$ cat src/rtl/reaction_trial_sequencer.sv
// Multi-trial reaction test sequencer: random pre-delay, LED stimulus, reaction timing, best/average.
// Define EARLY_RETRY_EN to repeat a trial after an early press instead of recording a penalty.
module reaction_trial_sequencer #(
  parameter int unsigned LOG2_TRIALS  = 2,
  parameter int unsigned LIMIT_MS     = 1000,
  parameter int unsigned MIN_DELAY_MS = 1000,
  parameter logic [13:0] DELAY_MASK   = 14'h0FFF
) (
  input  logic                   clk,
  input  logic                   reset_n,
  input  logic                   tick_1ms,
  input  logic                   start,
  input  logic                   stop,
  input  logic [13:0]            rnd,
  output logic                   led,
  output logic                   busy,
  output logic [LOG2_TRIALS-1:0] trial_idx,
  output logic [13:0]            last_time,
  output logic                   last_valid,
  output logic                   early,
  output logic                   late,
  output logic [13:0]            best_time,
  output logic [13:0]            avg_time,
  output logic                   done
);

  localparam int unsigned          SUM_W      = 14 + LOG2_TRIALS;
  localparam logic [13:0]          LIMIT      = 14'(LIMIT_MS);
  localparam logic [13:0]          MIN_DELAY  = 14'(MIN_DELAY_MS);
  localparam logic [13:0]          TIME_MAX   = 14'h3FFF;
  localparam logic [LOG2_TRIALS-1:0] LAST_TRIAL = '1;

  // S_AVG is the single clock after the final record where the average is registered.
  localparam logic [2:0] S_IDLE = 3'd0;
  localparam logic [2:0] S_ARM  = 3'd1;
  localparam logic [2:0] S_WAIT = 3'd2;
  localparam logic [2:0] S_TEST = 3'd3;
  localparam logic [2:0] S_AVG  = 3'd4;
  localparam logic [2:0] S_DONE = 3'd5;

  logic [2:0]       state;
  logic [13:0]      cnt;
  logic [SUM_W-1:0] sum;
  logic             start_q;
  logic             stop_q;
  logic             start_rise;
  logic             stop_rise;
  logic [14:0]      delay_raw;
  logic [13:0]      delay_sat;
  logic             rec_en;
  logic [13:0]      rec_value;
  logic             rec_early;
  logic             rec_late;

  assign start_rise = start & ~start_q;
  assign stop_rise  = stop & ~stop_q;
  assign delay_raw  = {1'b0, MIN_DELAY} + {1'b0, rnd & DELAY_MASK};
  assign delay_sat  = delay_raw[14] ? TIME_MAX : delay_raw[13:0];

  // Decide whether this clock closes a trial and with what value.
  always_comb begin
    // NOTE: every output of a combinational block gets a default first so no path can infer a latch.
    rec_en    = 1'b0;
    rec_value = cnt;
    rec_early = 1'b0;
    rec_late  = 1'b0;
    if (state == S_WAIT && stop_rise) begin
`ifndef EARLY_RETRY_EN
      rec_en    = 1'b1;
      rec_value = LIMIT;
      rec_early = 1'b1;
`endif
    end else if (state == S_TEST) begin
      if (stop_rise) begin
        rec_en = 1'b1;
      end else if (tick_1ms && cnt == LIMIT - 14'd1) begin
        rec_en    = 1'b1;
        rec_value = LIMIT;
        rec_late  = 1'b1;
      end
    end
  end

  // NOTE: all state uses non-blocking assignments so every register samples pre-edge values.
  always_ff @(posedge clk or negedge reset_n) begin
    if (!reset_n) begin
      state      <= S_IDLE;
      cnt        <= '0;
      sum        <= '0;
      start_q    <= 1'b0;
      stop_q     <= 1'b0;
      led        <= 1'b0;
      busy       <= 1'b0;
      trial_idx  <= '0;
      last_time  <= '0;
      last_valid <= 1'b0;
      early      <= 1'b0;
      late       <= 1'b0;
      best_time  <= TIME_MAX;
      avg_time   <= '0;
      done       <= 1'b0;
    end else begin
      start_q    <= start;
      stop_q     <= stop;
      last_valid <= 1'b0;
      if (rec_en) begin
        last_time  <= rec_value;
        last_valid <= 1'b1;
        sum        <= sum + SUM_W'(rec_value);
        if (rec_value < best_time) best_time <= rec_value;
        early      <= rec_early;
        late       <= rec_late;
        led        <= 1'b0;
        if (trial_idx == LAST_TRIAL) begin
          state <= S_AVG;
        end else begin
          trial_idx <= trial_idx + LOG2_TRIALS'(1);
          state     <= S_ARM;
        end
      end else begin
        case (state)
          S_IDLE, S_DONE: begin
            if (start_rise) begin
              sum       <= '0;
              trial_idx <= '0;
              best_time <= TIME_MAX;
              done      <= 1'b0;
              early     <= 1'b0;
              late      <= 1'b0;
              busy      <= 1'b1;
              state     <= S_ARM;
            end
          end
          S_ARM: begin
            cnt   <= delay_sat;
            state <= S_WAIT;
          end
          S_WAIT: begin
            if (stop_rise) begin
`ifdef EARLY_RETRY_EN
              // Retry: flag the early press, keep the trial slot, draw a new delay.
              early      <= 1'b1;
              late       <= 1'b0;
              last_valid <= 1'b1;
              led        <= 1'b0;
              state      <= S_ARM;
`endif
            end else if (tick_1ms) begin
              if (cnt <= 14'd1) begin
                cnt   <= '0;
                led   <= 1'b1;
                state <= S_TEST;
              end else begin
                cnt <= cnt - 14'd1;
              end
            end
          end
          S_TEST: begin
            if (tick_1ms) cnt <= cnt + 14'd1;
          end
          S_AVG: begin
            avg_time <= 14'(sum >> LOG2_TRIALS);
            done     <= 1'b1;
            busy     <= 1'b0;
            state    <= S_DONE;
          end
          default: state <= S_IDLE;
        endcase
      end
    end
  end

endmodule

$ cat config.mk
export PLATFORM = asap7
export DESIGN_NAME = reaction_trial_sequencer
export DESIGN_NICKNAME = d
export VERILOG_FILES = /design/src/rtl/reaction_trial_sequencer.sv
export SDC_FILE = /design/constraint.sdc
export NUM_CORES = 1
export LEC_CHECK = 0
export BUFFER_PORTS_ARGS = -buffer_cell BUFx4_ASAP7_75t_R
export CAP_MARGIN = 20
export CORE_ASPECT_RATIO = 0.9
export CORE_MARGIN = 0.5
export CORE_UTILIZATION = 25
export CORNER = TC
export DETAILED_ROUTE_END_ITERATION = 6
export HOLD_SLACK_MARGIN = 12.0
export PLACE_DENSITY = 0.49
export SYNTH_ARGS = -nofsm -noshare
export SYNTH_HDL_FRONTEND = slang
export SYNTH_SLANG_ARGS = --single-unit
export TNS_END_PERCENT = 1
$ cat constraint.sdc
# times in ps, capacitances in fF
create_clock -name clk -period 1360 [get_ports clk]
set_input_delay 272 -clock clk [delete_from_list [all_inputs] [get_ports clk]]
set_output_delay 272 -clock clk [all_outputs]
set_load 1 [all_outputs]
; ---- Yosys cells after proc, flatten, opt, wreduce, memory -nomap -nowiden
; Index checks and enable logic that the tools add are counted.
[word_totals]
regBits = 85
in_bits = 19
out_inout_bits = 50
wordCells = 114
[op_classes]
n_addsub = 5
order_cmp = 2
n_eq_ne = 19
n_mux = 49
n_bitwise = 5
reduce_logical = 19
[ops]
columns = op, n
row1 = 2-to-1 mux 14 bit, 13
row2 = 2-to-1 mux 16 bit, 3
row3 = case mux 14 bit (3 select lines), 1
row4 = 2-to-1 mux 1 bit, 19
row5 = 2-to-1 mux 3 bit, 6
row6 = adder 16 x 14 -> 16 bit, 1
row7 = case mux 3 bit (5 select lines), 1
row8 = "adder 14 x 1 -> 14 bit, second input constant", 1
row9 = "== test 14 x 10 -> 1 bit, second input constant", 1
row10 = "<= comparator 14 x 1 -> 1 bit, second input constant", 1
row11 = < comparator 14 bit, 1
row12 = "subtractor 14 x 1 -> 14 bit, second input constant", 1
row13 = "adder 10 x 12 -> 13 bit, first input constant", 1
row14 = "inequality test 2 bit, second input constant", 6
row15 = nonzero test 2 bit, 6
row16 = AND reduction 5 bit, 2
row17 = "inequality test 3 bit, second input constant", 3
row18 = AND reduction 3 bit, 3
row19 = 2-to-1 mux 2 bit, 4
row20 = "== test 3 x 2 -> 1 bit, second input constant", 2
row21 = "== test 3 bit, second input constant", 2
row22 = "inequality test 2 x 1 -> 1 bit, second input constant", 2
row23 = case mux 1 bit (2 select lines), 2
row24 = AND reduction 2 bit, 2
row25 = 11 further kinds, 15

; ---- Logic depth before layout (Yosys ltp)
; Gate-level depths: netlist (run 1).
[depth]
ltp_word = 9
depth_mapped = 17
mapped_depth_nobuf = 16

; ---- Least setup slack after synthesis (run 1)
; Ideal clock, no wire load.
[synth_timing]
path_kind = in2reg
start = input port stop
end = register sum[12]
arrival_time_ps = 759.9
t_required_ps = 1341.2
slack_ps = 581.3
stages = 16
path_buffers = 0
cell_sequence = AND2x2 > OR5x1 > NOR3x1 > OR3x1 > OR2x2 > FAx1 > INVx1 > OA21x2 > OR5x1 > AND5x1 > OR4x1 > OA221x2 > OA31x2 > XNOR2x1 > OAI21x1 > OA21x2
[synth_via]
elab_chain_len = 6
word_cells_on_any_way = 13
[synth_lines]
columns = element, line_no
row1 = from (decl), 13  ; input logic stop,
row2 = AND 1 bit *, 56  ; assign stop_rise = stop & ~stop_q;
row3 = 2-to-1 mux 14 bit / 2-to-1 mux 1 bit (equally long branches), 74  ; if (stop_rise) begin
row4 = 2-to-1 mux 14 bit / 2-to-1 mux 1 bit (equally long branches), 73  ; end else if (state == S_TEST) begin
row5 = 2-to-1 mux 14 bit / 2-to-1 mux 1 bit (equally long branches), 67  ; if (state == S_WAIT && stop_rise) begin
row6 = adder 16 x 14 -> 16 bit / nonzero test 2 bit (equally long branches), n/a
row7 = 2-to-1 mux 16 bit / AND reduction 2 bit (equally long branches), n/a
row8 = to (signal assigned), 109  ; sum <= sum + SUM_W'(rec_value);
row9 = to (decl), 43  ; logic [SUM_W-1:0] sum;
; Mark *: on every way between the ends. The rest lies on a longest branch, timed or not.
; A chain may end at the register's enable or synchronous reset.

; ---- Final worst setup path (run 1)
; Same ends and word-level chain as after synthesis.

==> metrics.md, run 1 <==
| Metric | Value |
|---|---|
| Chip Width | 20.96 um |
| HP Start | led$_DFFE_PN0P_ |
| Setup WS post-layout | around 570 ps |
| Final Slew Violations | 0 |
| RSZ-0062 raised after global routing | false |
| CP Capture Type | register |
| Max incr delay on CP | 54 ps |
| Top cell by count, worst path | OA21x2 |
| IO Pins | 69 |
| Post-CTS Setup Bufs | 0 |
| Vias per cell | approximately 7 |
| Worst-path clk slew | 26 ps |
| Worst Path Required | about 1400 ps |
| Total CTS buffers | 9 |
| Wire per inst | between 2 and 2.5 um |
| Area delta synth->final | 14.08% |
| CTS root buffer | BUFx4 |
| Global route overflow | 0 |
| Final Skew | 5.291 ps |
| Diode count | 0 |
| HPWL after DPL | roughly 1.6 mm |
| Cell Pwr Density | 5288 nW/um^2 |
| Fin nets | 825 |
| CTS resizes | 0 |
| Register-to-register setup slack | between 600 and 700 ps |
| Critical-path cell list | BUFx4, AND4x2, AND2x2, OR3x1, OR2x2, FAx1, INVx1, OA21x2, OR5x1, AND5x1, OR4x1, OA221x2, OA31x2, XNOR2x1, OAI21x1, OA21x2 |
| Final wirelength | 2.214 mm |
| M3 routed WL | around 1.0 mm |
| Mapped Cells | a little under 700 |
| Synth Register Bits | 85 |
| TritonRoute pass-1 iters | 3 |
| VDD IR max | around 0.0012 V |
| CTS tree | done |
| M2 Wirelength | 1.022 mm |
| 1st-iter DRT viols | 115 |
| Routability Congestion | 0.5624 |
| Min Tclk post-route | 787.2 ps |
| Core Footprint | between 300 and 400 sq um |
| Crit path max fanout | 14 |
| Via count | 6757 |
| Die height | about 19 um |
| Crit path kind | in -> reg |
| Fraction of registers with async set/reset | 1.000 |
| Clk buf depth | 2 |
| PortBufs | 66 |
| First-pass GRT wire length | approximately 3.4 mm |
| Std cell rows | 66 |
| Max Cap Viol | 0 |
| Largest delay share family, worst path | simple AND/OR/NAND/NOR gates |
| RR Startpoint | cnt[1]$_DFFE_PN0P_ |
| Final cycle utilization of the critical path | 0.5788 |
| Max H-tree Level | 3 |
| Setup TNS | 0 ps |
| LEAKAGE | between 70 and 80 nW |
| Post-route antenna net violation count | 0 |
| Largest net degree at the start of global routing | 46 |
| Netlist cell types | 44 |
| Power Total | 541.0 uW |
| RR Endpoint | sum[12]$_DFFE_PN0P_ |
| Vias in the first global route | 6065 |
| Final setup vio count | 0 |
| Clk Latency, worst-skew pair | 67 ps |
| Yosys warning count | 1 |
| F_max | 1270 MHz |
| Most common flop cell mapped by yosys | DFFASRHQNx1 |
| Worst Path Arrival | 836 ps |
| Syn Std Cell Area | around 90 sq um |
| CP Launch Type | primary input |
| Die ar. | 397.6 sq um |
| Sequential fraction of the synthesis area | 0.3593 |
| Starting Density | 0.2532 |
| Setup slack after placement | 508.8 ps |
| Worst hold endpoint | led$_DFFE_PN0P_ |
| WL M4 | 126 um |
| Avg Cell Area, Syn | 0.1305 sq um |
| Drc violations | 0 |
| Run status | complete, no violations |
| Hold depth | 1 |
| GRT Overall Usage | 0.06796 |
| Final hold violations | 0 |
| Worst-margin pin slew | roughly 160 ps |
| Sink Count | 85 |
| Share of layout cells above drive strength 1 | 0.3189 |
| Worst Hold Class | reg -> reg |
| R2r worst-path depth | 16 |
| # hold bufs at CTS | 0 |
| Crit path buffers/inverters | 2 |
| Worst path slowest cell | OR5x1 |
| Max_slew headroom | 0.4899 |
==> routing by layer <==
layer  global-route usage  vias to the layer above  share of wire
M5               0.009125                        0          0.013
M7                      0                        -              0
M3                 0.1275                      268           0.47
M4                0.01660                       41          0.057
M2                 0.1791                     3964           0.46
M6                      0                        0              0
M1                      -                     2484              -
==> cells by family (layout without fill, tap and decap cells) <==
| logic type | count (synthesis) | in the layout | synth area share |
|---|---|---|---|
| AND/OR/NAND/NOR | 206 | 206 | 0.2159 |
| AO/OA/AOI/OAI | 198 | 198 | 0.2356 |
| buffers and inverters | 138 | 176 | 0.08764 |
| flip-flops | 85 | 85 | 0.3593 |
| XOR/XNOR | 40 | 40 | 0.07236 |
| adder cells (fa/ha/maj) | 19 | 19 | 0.02862 |
| other | 1 | 85 | 0.0004878 |
==> placed cells by master (no fill, tap or decap), types with 2 or more instances in the layout <==
cell type	n
XNOR2x1	4
AO32x1	12
TIEHIx1	85
OA21x2	45
AOI22x1	2
AO221x1	5
NAND2x1	40
OAI21x1	13
AO21x1	71
OR2x2	19
OR5x1	9
NAND3x1	4
NOR2x1	15
AND2x2	34
XNOR2x2	25
OR3x1	25
INVx3	2
INVx1	90
OAI22x1	4
AND5x1	2
NOR3x1	5
BUFx3	5
AO22x1	4
AND4x1	6
BUFx4	75
XOR2x2	10
OA211x2	12
AOI21x1	23
OR4x1	9
AND3x1	35
DFFASRHQNx1	85
OA22x2	2
BUFx10	3
MAJx2	18
==> cell usage after synthesis (all sizes together), types with 2 or more instances <==
master	count	area share
AND2	35	0.035
AND3	35	0.034
AND4	7	0.0081
AND5	2	0.0026
AO21	72	0.070
AO22	4	0.0059
AO221	5	0.0081
AO32	12	0.016
AOI21	23	0.030
AOI22	2	0.0033
BUF	48	0.044
DFFASRHQN	85	0.36
INV	90	0.044
MAJ	18	0.026
NAND2	41	0.041
NAND3	4	0.0072
NOR2	15	0.015
NOR3	5	0.0089
OA21	45	0.051
OA211	12	0.016
OA22	2	0.0033
OAI21	13	0.017
OAI22	4	0.0065
OR2	19	0.019
OR3	25	0.024
OR4	9	0.010
OR5	9	0.012
XNOR2	29	0.053
XOR2	11	0.020
==> worst register-to-register path, delay by kind of cell (launching register included) <==
kind	cells	stage delay, ps
compound gates	5	152
xor+xnor	1	24
fa+ha+maj	1	32
buf+inv	1	27
flops	1	106
simple gates	8	329
==> sequential cells by signal (all words and copies together) (netlist names), 2 cells and up <==
signal and flops:
best_time 14, last_time 14, cnt 14, avg_time 14, state 3, sum 16, trial_idx 2
==> worst max path at each step <==
stage,from,end,slack (ps),cells after the start
after global placement,stop,sum[12]$_DFFE_PN0P_,509,16
after CTS,stop,sum[12]$_DFFE_PN0P_,578,16
after global routing,stop,sum[12]$_DFFE_PN0P_,560,16
after detailed placement,stop,sum[12]$_DFFE_PN0P_,509,16
after floorplan,stop,sum[12]$_DFFE_PN0P_,581,16
final,stop,sum[12]$_DFFE_PN0P_,573,16
==> cell type report <==
class                           count  area, sq um
Clock buffer                       13        1.706
Tie cell                           85        3.718
Sequential cell                    85        32.22
Fill cell                        1696        251.8
Timing Repair Buffer               71        7.173
Inverter                           90        3.937
Tap cell                          132        3.849
Multi-Input combinational cell    463        49.54
Clock inverter                      2       0.1458
==> report_power, final <==
| group | internal [mW] | switching, mW |
|---|---|---|
| clock | 0.0242 | 0.0264 |
| sequential | 0.116 | 0.0438 |
| combinational | 0.174 | 0.156 |
==> per-stage QoR <==
step | hold slack (ps) | cell area [sq um] | cells | util
finish | 58.36 | 102.3 | 941 | 0.2889
global route | 59.58 | 102.3 | 941 | 0.2889
CTS | 58.35 | 102.3 | 941 | 0.2889
detailed placement | 59.06 | 100.4 | 926 | 0.2836
global placement | 57.81 | 100.4 | 926 | 0.2836
floorplan | 56.38 | 93.34 | 771 | -
(Power assumes the default switching activity.)
==> inputs of run 2 (changes only) <==
- clock period: 1360 -> 800 ps (I/O delays scaled with it)
==> run 2 against run 1 <==
Net effect: count of clock-buffer cells in the layout decreased by 1; worst hold slack got worse by 1.0 ps; register-to-register slack got worse by 550 ps; via count decreased by 1.9%; clock skew increased by 0.14 ps; sequential power increased by 63%.
==> metrics.md, run 2 (same netlist as run 1, synthesis figures left out) <==
| Metric | Value |
|---|---|
| VDD IR max | 0.001705 V |
| Most frequent cells in the layout | 90 x INVx1, 85 x DFFASRHQNx1, 85 x TIEHIx1 |
| Final Slew Violations | 0 |
| Worst path slowest cell | DFFASRHQNx1 |
| Total CTS buffers | 9 |
| Area delta synth->final | 14.54% |
| Largest register FFs | 16 |
| Final setup vio count | 0 |
| Crit path kind | reg -> reg |
| IO Pins | 69 |
| Worst-margin pin slew | 184.9 ps |
| CTS resizes | 0 |
| Crit path max fanout | 12 |
| # hold bufs at CTS | 0 |
| Global route overflow | 0 |
| Share of layout cells above drive strength 1 | 0.3239 |
| Core Footprint | between 300 and 400 sq um |
| WL M4 | 127 um |
| RR Endpoint | sum[12]$_DFFE_PN0P_ |
| CTS tree | done |
| F_max | between 1000 and 1500 MHz |
| CP Capture Type | register |
| CP Launch Type | register |
| Worst Path Required | 850 ps |
| Register-to-register setup slack | ~120 ps |
| Routability Congestion | around 0.57 |
| Largest net degree at the start of global routing | 52 |
| Max H-tree Level | 3 |
| Die height | 18.97 um |
| Chip Width | 20.96 um |
| RSZ-0062 raised after global routing | false |
| Clk Latency, worst-skew pair | 67 ps |
| Worst hold endpoint | trial_idx[1]$_DFFE_PN0P_ |
| First-pass GRT wire length | around 3.3 mm |
| Max incr delay on CP | approximately 100 ps |
| Wire per inst | 2.287 um |
| 1st-iter DRT viols | 165 |
| Filler cells | 1716 |
| Cell area after layout | 102.7 sq um |
| Min Tclk post-route | 679.5 ps |
| Max_slew headroom | 0.4223 |
| Largest Register | sum |
| CTS root buffer | BUFx4 |
| Fin nets | 830 |
| Final wirelength | approximately 2.2 mm |
| Std cell rows | 66 |
| Via count | approximately 6600 |
| Final Skew | 5.426 ps |
| RR Startpoint | state[2]$_DFFE_PN0P_ |
| Vias per cell | 6.998 |
| LEAKAGE | 73.16 nW |
| Sink Count | 85 |
| Cell Pwr Density | 8947 nW/um^2 |
| Die ar. | 397.6 sq um |
| HP Start | trial_idx[1]$_DFFE_PN0P_ |
| Max Cap Viol | 0 |
| HPWL after DPL | 1.618 mm |
| Fin util | 0.2900 |
| Clk buf depth | 2 |
| GRT Overall Usage | 0.06692 |
| Setup TNS | 0 ps |
| Critical-path cell list | INVx1, OR5x1, NOR3x1, OR3x1, OR2x2, FAx1, INVx1, OA21x2, OR5x1, AND5x1, OR4x1, OA221x2, OA31x2, XNOR2x1, OAI21x1, OA21x2 |
| Vias in the first global route | 6058 |
| Final hold violations | 0 |
| Post-route antenna net violation count | 0 |
| Hold depth | 1 |
| Placed cell area | 100.9 sq um |
| Worst Hold Class | reg -> reg |
| R2r worst-path depth | 16 |
| Leading cell type in the layout, fill and taps excluded | INVx1 |
| Post-CTS Setup Bufs | 0 |
| M3 routed WL | 1.014 mm |
| Worst Path Arrival | 729 ps |
| Diode count | 0 |
| Starting Density | 0.2532 |
| M2 Wirelength | 993 um |
| TritonRoute pass-1 iters | 3 |
| PortBufs | 66 |
| Run status | complete, no violations |
| Final cycle utilization of the critical path | 0.8494 |
| Worst-path clk slew | 28 ps |
| Drc violations | 0 |
## run 2: cell count changes in the layout (fill, tap and decap cells not counted), sizes merged
cell,previous run,this run
BUF,84,88
INV,92,94
## run 2: worst max-delay path, delay by kind of cell, from the launching register on
family,cells,cell delay [ps]
XOR/XNOR,1,24
flip-flops,1,101
buffers and inverters,2,73
AO/OA/AOI/OAI,5,149
AND/OR/NAND/NOR,7,280
adder cells (fa/ha/maj),1,31
## run 2: per-layer routing
layer / up-vias / global-route usage / share of wire
M4: 42 / 0.01384 / 0.059
M2: 3819 / 0.1757 / 0.46
M3: 274 / 0.1266 / 0.47
M6: 0 / 0 / 0
M7: - / 0 / 0
M1: 2492 / - / -
M5: 0 / 0.01095 / 0.014
## run 2: area by class of cell
type                    instances  area, sq um  share of cell area
tie cells                      85        3.718             0.03620
multi-input cells             463        49.54              0.4824
flip-flops and latches         85        32.22              0.3137
repair buffers                 76        7.611             0.07411
clock buffers                  12        1.473             0.01434
well taps                     132        3.849             0.03748
inverters                      90        3.937             0.03833
clock inverters                 4       0.3499            0.003407
## run 2: report_power, final
| group | switching, mW | leakage [nW] | total [mW] | internal (mW) |
|---|---|---|---|---|
| clock network | 0.0460 | 2.27 | 0.0824 | 0.0363 |
| registers | 0.0643 | 14.5 | 0.261 | 0.197 |
| logic | 0.275 | 56.4 | 0.575 | 0.300 |
| total | 0.385 | 73.2 | 0.919 | 0.533 |
## run 2: worst max-delay path by stage
stage	start	to	slack, ps
floorplan	stop	sum[12]$_DFFE_PN0P_	133
global placement	stop	sum[12]$_DFFE_PN0P_	69
detailed placement	stop	sum[12]$_DFFE_PN0P_	67
CTS	state[2]$_DFFE_PN0P_	sum[12]$_DFFE_PN0P_	123
global route	state[2]$_DFFE_PN0P_	sum[12]$_DFFE_PN0P_	104
finish	state[2]$_DFFE_PN0P_	sum[12]$_DFFE_PN0P_	120
## run 2: stage by stage
stage	hold slack (ps)	std cells	worst slack, ps	power (mW)
detailed placement	58.35	931	66.96	0.8418
global route	58.80	947	104.3	0.9593
finish	57.36	947	120.5	0.9189
global placement	57.69	931	69.05	0.8403
CTS	57.42	947	123.4	0.9238
floorplan	56.38	771	133.3	0.7396
